## src/rtl/shape_sfr_master.sv

```systemverilog
`default_nettype none
// ============================================================================
// Module   : shape_sfr_master
// Purpose  : Turns upstream shape/operation commands into SFR writes towards
//            a shape processor. Optionally verifies each write by reading the
//            register back, retrying a bounded number of times on mismatch.
//            Reports one completion status per command.
// Revision : 1.0 - initial release
// ----------------------------------------------------------------------------
// Parameters
//   MAX_RETRIES   retries after a readback mismatch (0..7)
//   READBACK_EN   1 = verify each write by readback, 0 = skip readback
// Compile-time option
//   SHAPE_SFR_MASTER_LEGAL_CHECK_EN  when defined, illegal shape/operation
//                 commands are answered with ILLEGAL without any bus access
// Ports
//   clk, rst                  clock, synchronous active-high reset
//   cmd_valid/cmd_ready       command handshake
//   cmd_shape[1:0]            01 rectangle, 10 triangle
//   cmd_operation[4:0]        00000, 00001, 01000, 10000, 10001 legal
//   write, write_data[31:0]   SFR write strobe and word
//   read, read_data[31:0]     SFR read strobe, word valid the cycle after read
//   error                     bus error, valid the cycle after a strobe
//   resp_valid/resp_ready     completion handshake
//   resp_status[1:0]          00 OK, 01 BUS_ERROR, 10 MISMATCH, 11 ILLEGAL
//   resp_attempts[2:0]        write attempts used for the command
// ============================================================================
module shape_sfr_master #(
   parameter int MAX_RETRIES = 2,
   parameter int READBACK_EN = 1
) (
   input  logic        clk,
   input  logic        rst,
   input  logic        cmd_valid,
   output logic        cmd_ready,
   input  logic [1:0]  cmd_shape,
   input  logic [4:0]  cmd_operation,
   output logic        write,
   output logic [31:0] write_data,
   output logic        read,
   input  logic [31:0] read_data,
   input  logic        error,
   output logic        resp_valid,
   input  logic        resp_ready,
   output logic [1:0]  resp_status,
   output logic [2:0]  resp_attempts
);

   localparam logic [1:0] STATUS_OK       = 2'b00;
   localparam logic [1:0] STATUS_BUS_ERR  = 2'b01;
   localparam logic [1:0] STATUS_MISMATCH = 2'b10;
`ifdef SHAPE_SFR_MASTER_LEGAL_CHECK_EN
   localparam logic [1:0] STATUS_ILLEGAL  = 2'b11;
`endif

   localparam logic [2:0] MAX_RETRY_CNT = 3'(MAX_RETRIES);
   localparam logic [2:0] ATTEMPT_SAT   = 3'd7;

   typedef enum logic [2:0] {
      IDLE   = 3'd0,
      WR     = 3'd1,
      WR_RSP = 3'd2,
      RD     = 3'd3,
      RD_RSP = 3'd4,
      RESP   = 3'd5
   } state_t;

   state_t state;

   // SFR word layout: shape in [17:16], operation in [4:0]
   logic [31:0] cmd_word;
   assign cmd_word = {14'b0, cmd_shape, 11'b0, cmd_operation};

`ifdef SHAPE_SFR_MASTER_LEGAL_CHECK_EN
   logic cmd_legal;
   always_comb begin
      cmd_legal = 1'b0;
      if ((cmd_shape == 2'b01) || (cmd_shape == 2'b10)) begin
         case (cmd_operation)
            5'b00000, 5'b00001, 5'b01000, 5'b10000, 5'b10001: cmd_legal = 1'b1;
            default:                                          cmd_legal = 1'b0;
         endcase
      end
   end
`endif

   // A retry is allowed only while the counter has room to count it; with
   // MAX_RETRIES=7 the saturated counter would otherwise retry forever.
   logic retry_ok;
   assign retry_ok = (resp_attempts <= MAX_RETRY_CNT) && (resp_attempts != ATTEMPT_SAT);

   // resp_attempts doubles as the live attempt counter: it is cleared on
   // accept and not touched while a response is pending.
   always_ff @(posedge clk) begin
      if (rst) begin
         state         <= IDLE;
         cmd_ready     <= 1'b0;
         write         <= 1'b0;
         read          <= 1'b0;
         write_data    <= 32'h0;
         resp_valid    <= 1'b0;
         resp_status   <= STATUS_OK;
         resp_attempts <= 3'd0;
      end else begin
         // strobes are single-cycle pulses unless re-armed below
         write <= 1'b0;
         read  <= 1'b0;
         case (state)
            IDLE: begin
               cmd_ready <= 1'b1;
               if (cmd_valid && cmd_ready) begin
                  cmd_ready     <= 1'b0;
                  write_data    <= cmd_word;
                  resp_attempts <= 3'd0;
`ifdef SHAPE_SFR_MASTER_LEGAL_CHECK_EN
                  if (!cmd_legal) begin
                     state       <= RESP;
                     resp_valid  <= 1'b1;
                     resp_status <= STATUS_ILLEGAL;
                  end else begin
                     state <= WR;
                     write <= 1'b1;
                  end
`else
                  state <= WR;
                  write <= 1'b1;
`endif
               end
            end

            WR: begin
               state <= WR_RSP;
               if (resp_attempts != ATTEMPT_SAT) begin
                  resp_attempts <= resp_attempts + 3'd1;
               end
            end

            WR_RSP: begin
               if (error) begin
                  state       <= RESP;
                  resp_valid  <= 1'b1;
                  resp_status <= STATUS_BUS_ERR;
               end else if (READBACK_EN != 0) begin
                  state <= RD;
                  read  <= 1'b1;
               end else begin
                  state       <= RESP;
                  resp_valid  <= 1'b1;
                  resp_status <= STATUS_OK;
               end
            end

            RD: begin
               state <= RD_RSP;
            end

            RD_RSP: begin
               if (error) begin
                  state       <= RESP;
                  resp_valid  <= 1'b1;
                  resp_status <= STATUS_BUS_ERR;
               end else if (read_data == write_data) begin
                  state       <= RESP;
                  resp_valid  <= 1'b1;
                  resp_status <= STATUS_OK;
               end else if (retry_ok) begin
                  // RD_RSP is the quiet cycle separating read from write
                  state <= WR;
                  write <= 1'b1;
               end else begin
                  state       <= RESP;
                  resp_valid  <= 1'b1;
                  resp_status <= STATUS_MISMATCH;
               end
            end

            RESP: begin
               if (resp_ready) begin
                  state      <= IDLE;
                  resp_valid <= 1'b0;
                  cmd_ready  <= 1'b1;
               end
            end

            default: begin
               state <= IDLE;
            end
         endcase
      end
   end

endmodule
`default_nettype wire

```

## config.mk

```make
export PLATFORM = ihp-sg13g2
export DESIGN_NAME = shape_sfr_master
export DESIGN_NICKNAME = d
export VERILOG_FILES = /design/src/rtl/shape_sfr_master.sv
export SDC_FILE = /design/constraint.sdc
export NUM_CORES = 1
export LEC_CHECK = 0
export ABC_AREA = 1
export BUFFER_PORTS_ARGS = -buffer_cell sg13g2_buf_2
export CORE_MARGIN = 30
export CORE_UTILIZATION = 41
export DETAILED_ROUTE_END_ITERATION = 6
export MAX_ROUTING_LAYER = Metal4
export PLACE_DENSITY = 0.88
export RECOVER_POWER = 100
export SLEW_MARGIN = 10
export SYNTH_ARGS = -nofsm -noshare
export SYNTH_HDL_FRONTEND = slang
export SYNTH_SLANG_ARGS = --single-unit
```

## constraint.sdc

```tcl
create_clock -name clk -period 0.85 [get_ports clk]
set_input_delay 0.0425 -clock clk [delete_from_list [all_inputs] [get_ports clk]]
set_output_delay 0.0425 -clock clk [all_outputs]
set_load 0.02 [all_outputs]
```

======== Word level (Yosys, flattened, before mapping) ========
Index checks and enable logic that the tools add are counted.
storage, ports and cells
  register bits after elaboration ......... 19
  latch bits .............................. 0
  RAM bits ................................ 0
  bits in read-only memories .............. 0
  input port bits ......................... 44
  output and inout bits ................... 41
  logic and storage cells ................. 67
  memories kept ........................... 0
cells by class
  add/subtract/negate cells ............... 1
  multiply operators ...................... 0
  div/mod/pow operators ................... 0
  magnitude comparators ................... 1
  eq/ne operators ......................... 12
  shifts and indexed selects .............. 0
  multiplexer cells ....................... 30
  bitwise operators ....................... 1
  reduce and logical (&&, ||, !) cells .... 14
operators with widths
  cell                   number
  $eq A32 B18 Y1         1
  $mux W3                8
  $pmux W3 S6            1
  $mux W1                12
  $mux W2                4
  $ne A2 B2 Y1 const B   4
  $eq A3 B2 Y1 const B   2
  $eq A3 B3 Y1 const B   2
  $pmux W3 S2            1
  $reduce_and A2 Y1      3
  $reduce_and A3 Y1      2
  $reduce_bool A2 Y1     3
  $ne A4 B4 Y1 const B   1
  $pmux W1 S2            2
  $pmux W2 S2            1
  $reduce_and A4 Y1      1
  $add A3 B1 Y3 const B  1
  $eq A3 B1 Y1 const B   1
  $le A3 B2 Y1 const B   1
  $logic_not A3 Y1       1
  $ne A3 B3 Y1 const B   1
  $pmux W1 S3            1
  $reduce_bool A3 Y1     1
  $logic_and A1 B1 Y1    2
  2 further kinds        2

======== Depth between registers and ports, before layout ========
Gate-level depths: netlist of run 1.
  depth after elaboration ................. 6
  gate-level depth with buffers ........... 11
  depth with buffers taken out ............ 11

======== Worst setup path after synthesis of run 1 ========
Ideal clock, no wire load.
  path type ............................... flip-flop to flip-flop
  start ................................... register write_data[1]
  end ..................................... register resp_status[1]
  setup time .............................. 0.120 ns
  arrival ................................. 0.891 ns
  data required time ...................... 0.730 ns
  path slack .............................. -0.161 ns
  cell stages (with the launch flop) ...... 12
  buffers on the path ..................... 0
  clock period less this slack ............ 1.011 ns
  cells stage by stage .................... dfrbpq_1 -> inv_2 -> nand2_1 -> nand2_1 -> nor2_2 -> nand2_1 -> nor2b_2 -> nand2_2 -> nand3_1 -> nand3_1 -> nand2b_2 -> nor2b_2
between the ends
  longest elaborated chain between the ends .. 4
  elaborated cells on any way between the ends .. 6
  those cells by class .................... eq/ne: 2; mux: 3; reduce/logical: 1
RTL lines
  element                 line  source
  from (decl)             39    output logic [31:0] write_data,
  from (signal assigned)  113   write_data <= cmd_word;
  $eq A32 B18 Y1 (*)      162   end else if (read_data == write_data) begin
  $mux W2                 162
  $mux W2                 158   if (error) begin
  $pmux W2 S2             108   case (state)
  to (signal assigned)    161   resp_status <= STATUS_BUS_ERR;
  to (signal assigned)    165   resp_status <= STATUS_OK;
  to (signal assigned)    173   resp_status <= STATUS_MISMATCH;
  to (decl)               45    output logic [1:0] resp_status,
Mark *: on every way between the ends. The rest lies on a longest branch, timed or not.
A chain may end at the register's enable or synchronous reset.

======== Worst setup path after layout of run 1 ========
  start ................................... register state[2]
  end ..................................... register resp_status[1]
between the ends
  longest elaborated chain between the ends .. 3
  elaborated cells on any way between the ends .. 7
  those cells by class .................... eq/ne: 4; mux: 1; reduce/logical: 2
RTL lines
  element                                                      line  source
  from (decl)                                                  68    state_t state;
  from (signal assigned)                                       96    state <= IDLE;
  from (signal assigned)                                       125   state <= WR;
  from (signal assigned)                                       132   state <= WR_RSP;
  $eq A3 B3 Y1 or $eq A3 B2 Y1 (tied branches)                 108
  $ne A4 B4 Y1 (no source line), or another cell as far along  n/a
  $reduce_and A3 Y1 (no source line)                           n/a
  to (signal assigned)                                         102   resp_status <= STATUS_OK;
  to (signal assigned)                                         142   resp_status <= STATUS_BUS_ERR;
  to (signal assigned)                                         149   resp_status <= STATUS_OK;
Several ways; a longest one is shown, not always the timed one.

==> impl_metrics.ini, run 1 <==
[status]
status = finished, violations left
violations = negative setup slack

[power_and_ir_drop]
peakVddDrop_mv = 12.7
powerDensity_nw_per_um2 = 840
leakage_uw = 0.128

[critical_path]
r2r_cells = 8
required_ps = 920
start_kind = register
ff2ff_setup_slack_ps = -150
crit_chain = buf_1, inv_2, nor3_1, buf_2, a21o_1, nand3_1, nand2b_2, nor2b_2
critPathMaxFanout = 4
worstSetupPathType = reg -> reg
slowest_delay_ps = 200
cp_slowest_cell = dfrbpq_2
cp-end-kind = register
arrival_ps = 1070

[timing]
fmax_mhz = 1000
period_share_pct = 118
setup_viol = 18
finClkSkew_ps = 5.84
period_minus_slack_ps = 1000
finalHoldViolations = 0
worst_slew_pin_slew_ps = 184
drv_fanout = 0
whs_ps = 17.1
fin_ws_ps = -150
slew_headroom_pct = 92.6
rsz0062_at_grt = true
slew_viol_final = 0

[clocking]
numClockSinks = 19
clock_latency_ps = 190
holdBufCountCts = 0
root_buffer = buf_4
cts_buffers = 5
clk_path_buf_depth = 2
tritoncts = done
htree_levels = 2
clkSlewWorstSetupHoldPaths_ps = 40

[die]
rows = 19
coreArea_um2 = 5270
io_pins = 85
n_tap_cell = 0
dieArea_um2 = 17900
die_x_um = 134
start_util_pct = 42.3
die_h_um = 134

[grt]
grt_max_degree = 9
grt_util_all_layers_pct = 7.46
overflow = 0
grt_pass1_vias = 1454
antenna_found_initial = 0
grt_pass1_wl_um = 10300

[place]
gp_congestion = 0.642
place_hpwl_um = 5880
portBuffers = 59
dpl_cell_area_um2 = 3250

[yosys]
ys_warn_count = 1
avgSynthCellArea_um2 = 12.7
synth_area_um2 = 2230
ys_seq_elements = 19
synthCells = 175
synth_cell_types = 24
ys_seq_area_share_pct = 41.7

[run]
drv_cap = 0

[layout]
layout-drive-gt1-share_pct = 36.1
final_common_cell = buf_1
design_area_um2 = 3500
area_delta_synth_final_pct = 57.0
final_cell_mix = buf_1 (62), buf_2 (50), tielo (25), nand2_1 (19), tiehi (19)
fin_util_pct = 66.4
nets = 353
diodes = 0
fill_cells = 290
multiInputGateArea_um2 = 1080
seq_area_um2 = 949

[worst_hold_path]
holdCritPathClass = in -> reg
hold-path-cell-count = 2

[drt]
viasPerCell = 4.44
first_pass_iters = 6
drtIter0Drc = 116
ant_nets = 0
drt-total-wl_um = 7070
drcViolationCount = 0
wl_per_cell_um = 22.8
num_vias = 1377
==> cells in the mapped netlist <==
master | n | share of area, %
a21o_1 | 1 | 0.57
a221oi_1 | 1 | 0.65
nand2_1 | 24 | 7.8
nor2b_1 | 2 | 0.81
a22oi_1 | 1 | 0.49
o21ai_1 | 7 | 2.8
nand2b_2 | 2 | 1.3
tielo | 1 | 0.33
buf_1 | 26 | 8.5
nand3_1 | 2 | 0.81
dfrbpq_1 | 19 | 42
nor2b_2 | 2 | 1.1
inv_2 | 2 | 0.65
inv_1 | 19 | 4.6
nor3_1 | 8 | 3.3
tiehi | 1 | 0.33
nor2_2 | 11 | 5.4
nand4_1 | 2 | 0.98
nor2_1 | 18 | 5.9
buf_2 | 1 | 0.41
nand2b_1 | 2 | 0.81
nand2_2 | 2 | 0.98
xor2_1 | 5 | 3.3
a21oi_1 | 16 | 6.5
==> per-stage QoR <==
stage	setup TNS [ps]	setup WS (ps)	cells	power, uW
final	-1750	-150	310	2940
after global placement	-936	-117	296	2320
after detailed placement	-1460	-145	296	2340
after CTS	-1350	-149	314	2910
after global routing	-2960	-243	310	3100
after floorplan	-289	-121	217	1990
==> worst max-delay path: cells and delay by family (launching register included) <==
| kind | cells | cell delay, ps |
|---|---|---|
| buf+inv | 3 | 230 |
| simple gates | 4 | 360 |
| compound gates | 1 | 90 |
| flops | 1 | 200 |
==> report_power, final <==
group	total (uW)	internal, uW	switching, uW
Sequential	1490	1430	59.4
Combinational	997	447	550
Clock	451	246	205
==> final timing paths <==
path                                                   from                     endpoint
worst max-delay path                  state[2]$_SDFFE_PP0P_  resp_status[1]$_SDFFE_PP0P_
worst min-delay path                                    rst        state[1]$_SDFFE_PP0P_
worst max register to register        state[2]$_SDFFE_PP0P_  resp_status[1]$_SDFFE_PP0P_
worst min register to register  resp_status[0]$_SDFFE_PP0P_  resp_status[0]$_SDFFE_PP0P_
==> per-layer routing <==
layer | vias to the layer above | global-route usage, % | wire length, um
Metal5 | - | - | 0
Metal1 | 765 | - | -
Metal3 | 29 | 7.11 | 2570
Metal2 | 583 | 15.4 | 4320
Metal4 | 0 | 0 | 166
==> layout make-up <==
cell class | instances | area share (%)
clock inverter | 1 | 0.155
inverter | 21 | 3.63
sequential | 19 | 27.1
timing repair buffer | 112 | 26.7
tie | 44 | 9.12
multi-input combinational | 106 | 30.8
clock buffer | 7 | 2.49
==> kinds of logic after synthesis <==
| family | after synthesis | share of synthesized area (%) |
|---|---|---|
| xor gates and xnor gates | 5 | 3.25 |
| DFF | 19 | 41.7 |
| buffers and inverters | 48 | 14.2 |
| AOI/OAI and AO/OA | 26 | 11.1 |
| other | 2 | 0.651 |
| and+or+nand+nor | 75 | 29.1 |
==> flip-flops by register name, indices dropped and copies added (netlist names) <==
| name | cells |
|---|---|
| read | 1 |
| cmd_ready | 1 |
| state | 3 |
| write_data | 7 |
| resp_status | 2 |
| resp_valid | 1 |
| resp_attempts | 3 |
| write | 1 |
==> repair_timing <==
item | in CTS | in global routing
resized for setup | 18 | 18
pin swaps | 7 | 10
setup endpoints to repair | 17 | 19
setup buffers | 10 | 3
No activity file was read; power rests on OpenSTA's default activity.
==> run 2: changes to the inputs <==
--- a/config.mk
+++ b/config.mk
@@ -6,12 +6,12 @@
 export NUM_CORES = 1
 export LEC_CHECK = 0
 export ABC_AREA = 1
-export BUFFER_PORTS_ARGS = -buffer_cell sg13g2_buf_2
 export CORE_MARGIN = 30
-export CORE_UTILIZATION = 41
+export CORE_UTILIZATION = 56
 export DETAILED_ROUTE_END_ITERATION = 6
+export DONT_BUFFER_PORTS = 1
 export MAX_ROUTING_LAYER = Metal4
-export PLACE_DENSITY = 0.88
+export PLACE_DENSITY = 0.87
 export RECOVER_POWER = 100
 export SLEW_MARGIN = 10
 export SYNTH_ARGS = -nofsm -noshare
==> run 2 against run 1 <==
  * Setup slack got worse by 140 ps
  * Core utilization increased by 18 points
  * Clock power decreased by 21%
  * Fmax decreased by 12%
  * Critical path depth increased by 2
  * Sequential power increased by 3%
  * Critical path type unchanged
  * First-iteration DRC count increased by 28%
  * Non-clock buffer count decreased by 51
  * Sequential share of layout area increased by 2.7 points
  * Hold slack got worse by 19 ps
  * The run ends with negative hold slack, negative setup slack unresolved
  * Clock-buffer cell count unchanged
==> impl_metrics.ini, run 2 (synthesis gave the netlist of run 1 again) <==
[status]
status = finished, violations left
violations = negative hold slack, negative setup slack

[drt]
first_pass_iters = 4
viasPerCell = 5.52
drcViolationCount = 0
num_vias = 1430
wl_per_cell_um = 30.3
drtIter0Drc = 149
drt-total-wl_um = 7840
ant_nets = 0

[timing]
finClkSkew_ps = 10.1
whs_ps = -1.51
tns_ps = -2580
drv_fanout = 0
fin_ws_ps = -286
slew_viol_final = 0
slew_headroom_pct = 91.5
period_minus_slack_ps = 1140
rsz0062_at_grt = true
fmax_mhz = 880
worst_slew_pin_slew_ps = 214
finalHoldViolations = 1
setup_viol = 16
period_share_pct = 134

[layout]
final_common_cell = buf_1
nets = 302
top_regs = write_data (7), resp_attempts (3), state (3)
area_delta_synth_final_pct = 42.7
fill_cells = 128
final_cell_mix = buf_1 (41), tielo (25), nand2_1 (19), tiehi (19)
largest_register = write_data
diodes = 0
layout-drive-gt1-share_pct = 28.2
largest_register_ffs = 7
design_area_um2 = 3180

[critical_path]
critPathMaxFanout = 3
required_ps = 930
worstSetupPathType = reg -> reg
start_kind = register
cp-end-kind = register
arrival_ps = 1210

[die]
die_x_um = 123
n_tap_cell = 0
dieArea_um2 = 15200
start_util_pct = 59.1
die_h_um = 123
coreArea_um2 = 3770
io_pins = 85
rows = 16

[clocking]
numClockSinks = 19
clock_latency_ps = 200
holdBufCountCts = 10
root_buffer = buf_2
tritoncts = done
cts_buffers = 5
clkSlewWorstSetupHoldPaths_ps = 70
htree_levels = 2
clk_path_buf_depth = 2

[power_and_ir_drop]
leakage_uw = 0.0634
peakVddDrop_mv = 10.7
powerDensity_nw_per_um2 = 881
p_total_uw = 2800

[grt]
overflow = 0
grt_pass1_vias = 1263
grt_util_all_layers_pct = 8.88
antenna_found_initial = 0
grt_max_degree = 10
grt_pass1_wl_um = 10100

[place]
place_hpwl_um = 5710
portBuffers = 0
dpl_cell_area_um2 = 2670
gp_congestion = 0.762

[run]
drv_cap = 0

[worst_hold_path]
holdCritPathClass = in -> reg
## run 2: cell count changes in the layout (fill, tap and decap cells not counted), moves of 2 or more
cell           delta
dlygate4sd3_1    +10
inv_4             +2
buf_2            -39
inv_2             -2
buf_4             -4
buf_8             +3
buf_1            -21
## run 2: stage by stage
step / worst slack (ps) / cells / utilization (%)
CTS: -174 / 253 / 79.9
global route: -374 / 259 / 84.3
finish: -286 / 259 / 84.3
floorplan: -121 / 217 / -
detailed placement: -165 / 230 / 70.7
global placement: -112 / 230 / 70.7
## run 2: final timing paths
| check | from | to | slack, ps | cells past startpoint |
|---|---|---|---|---|
| worst max-delay path | write_data[16]$_SDFFE_PP0P_ | resp_status[1]$_SDFFE_PP0P_ | -290 | 10 |
| worst min-delay path | cmd_valid | state[0]$_SDFFE_PP0P_ | -2 | 2 |
| worst max register to register | write_data[16]$_SDFFE_PP0P_ | resp_status[1]$_SDFFE_PP0P_ | -290 | 10 |
| worst min register to register | cmd_ready$_SDFFE_PP0P_ | state[0]$_SDFFE_PP0P_ | 360 | 2 |
## run 2: final cells by class
type	count	area, um^2	area share (%)
tie	44	319	10.0
timing repair buffer	61	633	19.9
clock inverter	1	5.44	0.171
sequential	19	949	29.8
inverter	21	134	4.22
multi-input combinational	106	1080	34.0
clock buffer	7	59.9	1.88
## run 2: worst max-delay path, cell delays in order, from the launching register on
cell      delay, ps
dfrbpq_2        210
xor2_1          100
nor2_1           80
nand2_1          80
nor2_2           70
nand2_2          60
nand3_1          70
nand3_1         100
buf_4           110
nand2b_2         30
nor2b_2         100
## run 2: timing repair
item	CTS	global route
setup buffers	9	7
endpoints found under the hold margin	17	1
gates cloned	0	0
gates resized for setup	14	28
setup endpoints to repair	19	19
pin swaps	7	7
## run 2: metal layers
metal	wire length [um]	share of wire (%)	track usage (%)	vias up
Metal2	3890	50	17.3	663
Metal1	-	-	-	661
Metal3	3280	42	9.17	106
Metal4	674	8.6	0.0889	0
Metal5	0	0	-	-
## run 2: power breakdown
part / total (uW) / switching (uW) / internal [uW]
sequential: 1530 / 104 / 1430
clock: 357 / 211 / 147
combinational: 916 / 504 / 412
total: 2800 / 819 / 1990
==> run 3: changes to the inputs <==
--- a/config.mk
+++ b/config.mk
@@ -7,11 +7,11 @@
 export LEC_CHECK = 0
 export ABC_AREA = 1
 export CORE_MARGIN = 30
-export CORE_UTILIZATION = 56
+export CORE_UTILIZATION = 40
 export DETAILED_ROUTE_END_ITERATION = 6
 export DONT_BUFFER_PORTS = 1
 export MAX_ROUTING_LAYER = Metal4
-export PLACE_DENSITY = 0.87
+export PLACE_DENSITY = 0.68
 export RECOVER_POWER = 100
 export SLEW_MARGIN = 10
 export SYNTH_ARGS = -nofsm -noshare
==> run 3 against run 2 <==
  * The flow finishes with violations (negative setup slack)
  * First-iteration DRC count is 51% lower
  * Largest cell class unchanged
  * Core utilization is 24 points lower
  * Sequential share of layout area is 0.28 points lower
  * Clock skew is 5.6 ps lower
  * Combinational power is 6.4% lower
  * Critical endpoint is now resp_attempts[0]$_SDFFE_PP0P_
==> impl_metrics.ini, run 3 (synthesis gave the netlist of run 1 again) <==
[status]
status = finished, violations left
violations = negative setup slack

[critical_path]
slowest_delay_ps = 210
cp_num_buf_inv = 4
cp_slowest_cell = dfrbpq_2
cp-end-kind = register
critPathMaxFanout = 5
worstSetupPathType = reg -> reg
crit_chain = buf_8, nor3_2, inv_2, nor2_2, buf_1, nor2_2, nor2b_2, buf_2, nor3_2
r2r_cells = 9
required_ps = 920
start_kind = register
arrival_ps = 1070
startpoint = state[2]$_SDFFE_PP0P_
crit_family = buffers and inverters
ff2ff_setup_slack_ps = -140
r2r_start = state[2]$_SDFFE_PP0P_
reg2reg_to = resp_attempts[0]$_SDFFE_PP0P_

[die]
io_pins = 85
die_h_um = 135
die_x_um = 135
coreArea_um2 = 5340
start_util_pct = 41.7
dieArea_um2 = 18100
rows = 19
n_tap_cell = 0

[drt]
wl_metal3_um = 2620
num_vias = 1173
drtIter0Drc = 73
wl_per_cell_um = 24.7
metal2Wirelength_um = 3750
viasPerCell = 4.49
drcViolationCount = 0
first_pass_iters = 4
metal4_length_um = 74
drt-total-wl_um = 6440
ant_nets = 0

[grt]
antenna_found_initial = 0
grt_util_all_layers_pct = 6.69
grt_max_degree = 10
overflow = 0
grt_pass1_vias = 1282
grt_pass1_wl_um = 9020

[worst_hold_path]
min_to = state[2]$_SDFFE_PP0P_
hp-start = resp_ready
hold-path-cell-count = 2
holdCritPathClass = in -> reg

[timing]
period_minus_slack_ps = 994
fin_ws_ps = -144
fmax_mhz = 1010
slew_headroom_pct = 90.2
period_share_pct = 117
rsz0062_at_grt = true
finalHoldViolations = 0
finClkSkew_ps = 4.50
slew_viol_final = 0
setup_viol = 15
worst_slew_pin_slew_ps = 246
drv_fanout = 0

[layout]
final_cell_mix = buf_1 (43), tielo (25), tiehi (19), nand2_1 (16)
diodes = 0
largest_register = write_data
nets = 304
area_delta_synth_final_pct = 43.8
fin_util_pct = 60.0
largest_register_ffs = 7
final_cells = 261
top_regs = write_data (7), resp_attempts (3), state (3)
layout-drive-gt1-share_pct = 29.9
final_common_cell = buf_1

[power_and_ir_drop]
p_sw_uw = 759
power_frac_seq_pct = 53.7
peakVddDrop_mv = 8.26
clockPowerShare_pct = 16.1
p_sw_share_pct = 26.8
combPwrFrac_pct = 30.2
powerDensity_nw_per_um2 = 885
leakage_uw = 0.151
p_int_uw = 2080

[clocking]
clock_latency_ps = 190
numClockSinks = 19
clk_path_buf_depth = 2
cts_buffers = 5
htree_levels = 2
root_buffer = buf_4
tritoncts = done
clkSlewWorstSetupHoldPaths_ps = 40

[place]
portBuffers = 0
place_ws_ps = -132
place_hpwl_um = 5350
post-place-cells = 233
gp_congestion = 0.643

[run]
drv_cap = 0
## run 3: cell types whose count changed in the layout (fill, tap and decap cells not counted), sizes merged
cell / before / now
buf: 58 / 62
dlygate4sd3: 10 / 8
## run 3: how the worst max path moves through the flow
stage,end,slack [ps],depth (start not counted)
final,resp_attempts[0]$_SDFFE_PP0P_,-140,9
after global routing,resp_status[1]$_SDFFE_PP0P_,-210,9
after CTS,resp_status[1]$_SDFFE_PP0P_,-140,9
after detailed placement,resp_status[1]$_SDFFE_PP0P_,-130,11
after global placement,resp_status[1]$_SDFFE_PP0P_,-120,11
after floorplan,resp_status[1]$_SDFFE_PP0P_,-120,11
## run 3: cell type report
class | instances | area (um^2)
Multi-Input combinational cell | 106 | 1100
Inverter | 21 | 138
Tie cell | 44 | 319
Clock buffer | 7 | 87.1
Clock inverter | 1 | 5.44
Fill cell | 291 | 2140
Sequential cell | 19 | 947
Timing Repair Buffer | 63 | 613
## run 3: stage by stage
step	cell area, um^2	power, uW	setup TNS, ps	hold WS, ps
3_5_place_dp	2700	2180	-1330	105
5_1_grt	3210	3000	-2750	9.99
3_3_place_gp	2700	2160	-1030	103
4_1_cts	3040	2750	-1450	8.18
2_1_floorplan	2580	1990	-289	142
6_report	3210	2840	-1700	13.1
## run 3: what timing repair did
item | 4_1_cts | 5_1_grt
endpoints found under the setup margin | 17 | 19
endpoints found under the hold margin | 16 | 0
hold buffers | 8 | 0
setup buffers | 11 | 11
gates resized for setup | 13 | 37
pin swaps | 8 | 15
gates cloned | 0 | 0
## run 3: routing by layer
| metal | GRT usage, % | share of wire [%] | vias up |
|---|---|---|---|
| Metal5 | - | 0 | - |
| Metal4 | 0 | 1.1 | 0 |
| Metal3 | 7.20 | 41 | 14 |
| Metal2 | 12.7 | 58 | 491 |
| Metal1 | - | - | 668 |
## run 3: power groups by stage
stage / Sequential [uW] / Clock [uW] / Combinational, uW
floorplan: 1580 / 0 / 403
global route: 1540 / 510 / 952
global placement: 1530 / 0 / 631
CTS: 1520 / 471 / 756
finish: 1520 / 458 / 857
detailed placement: 1540 / 0 / 642
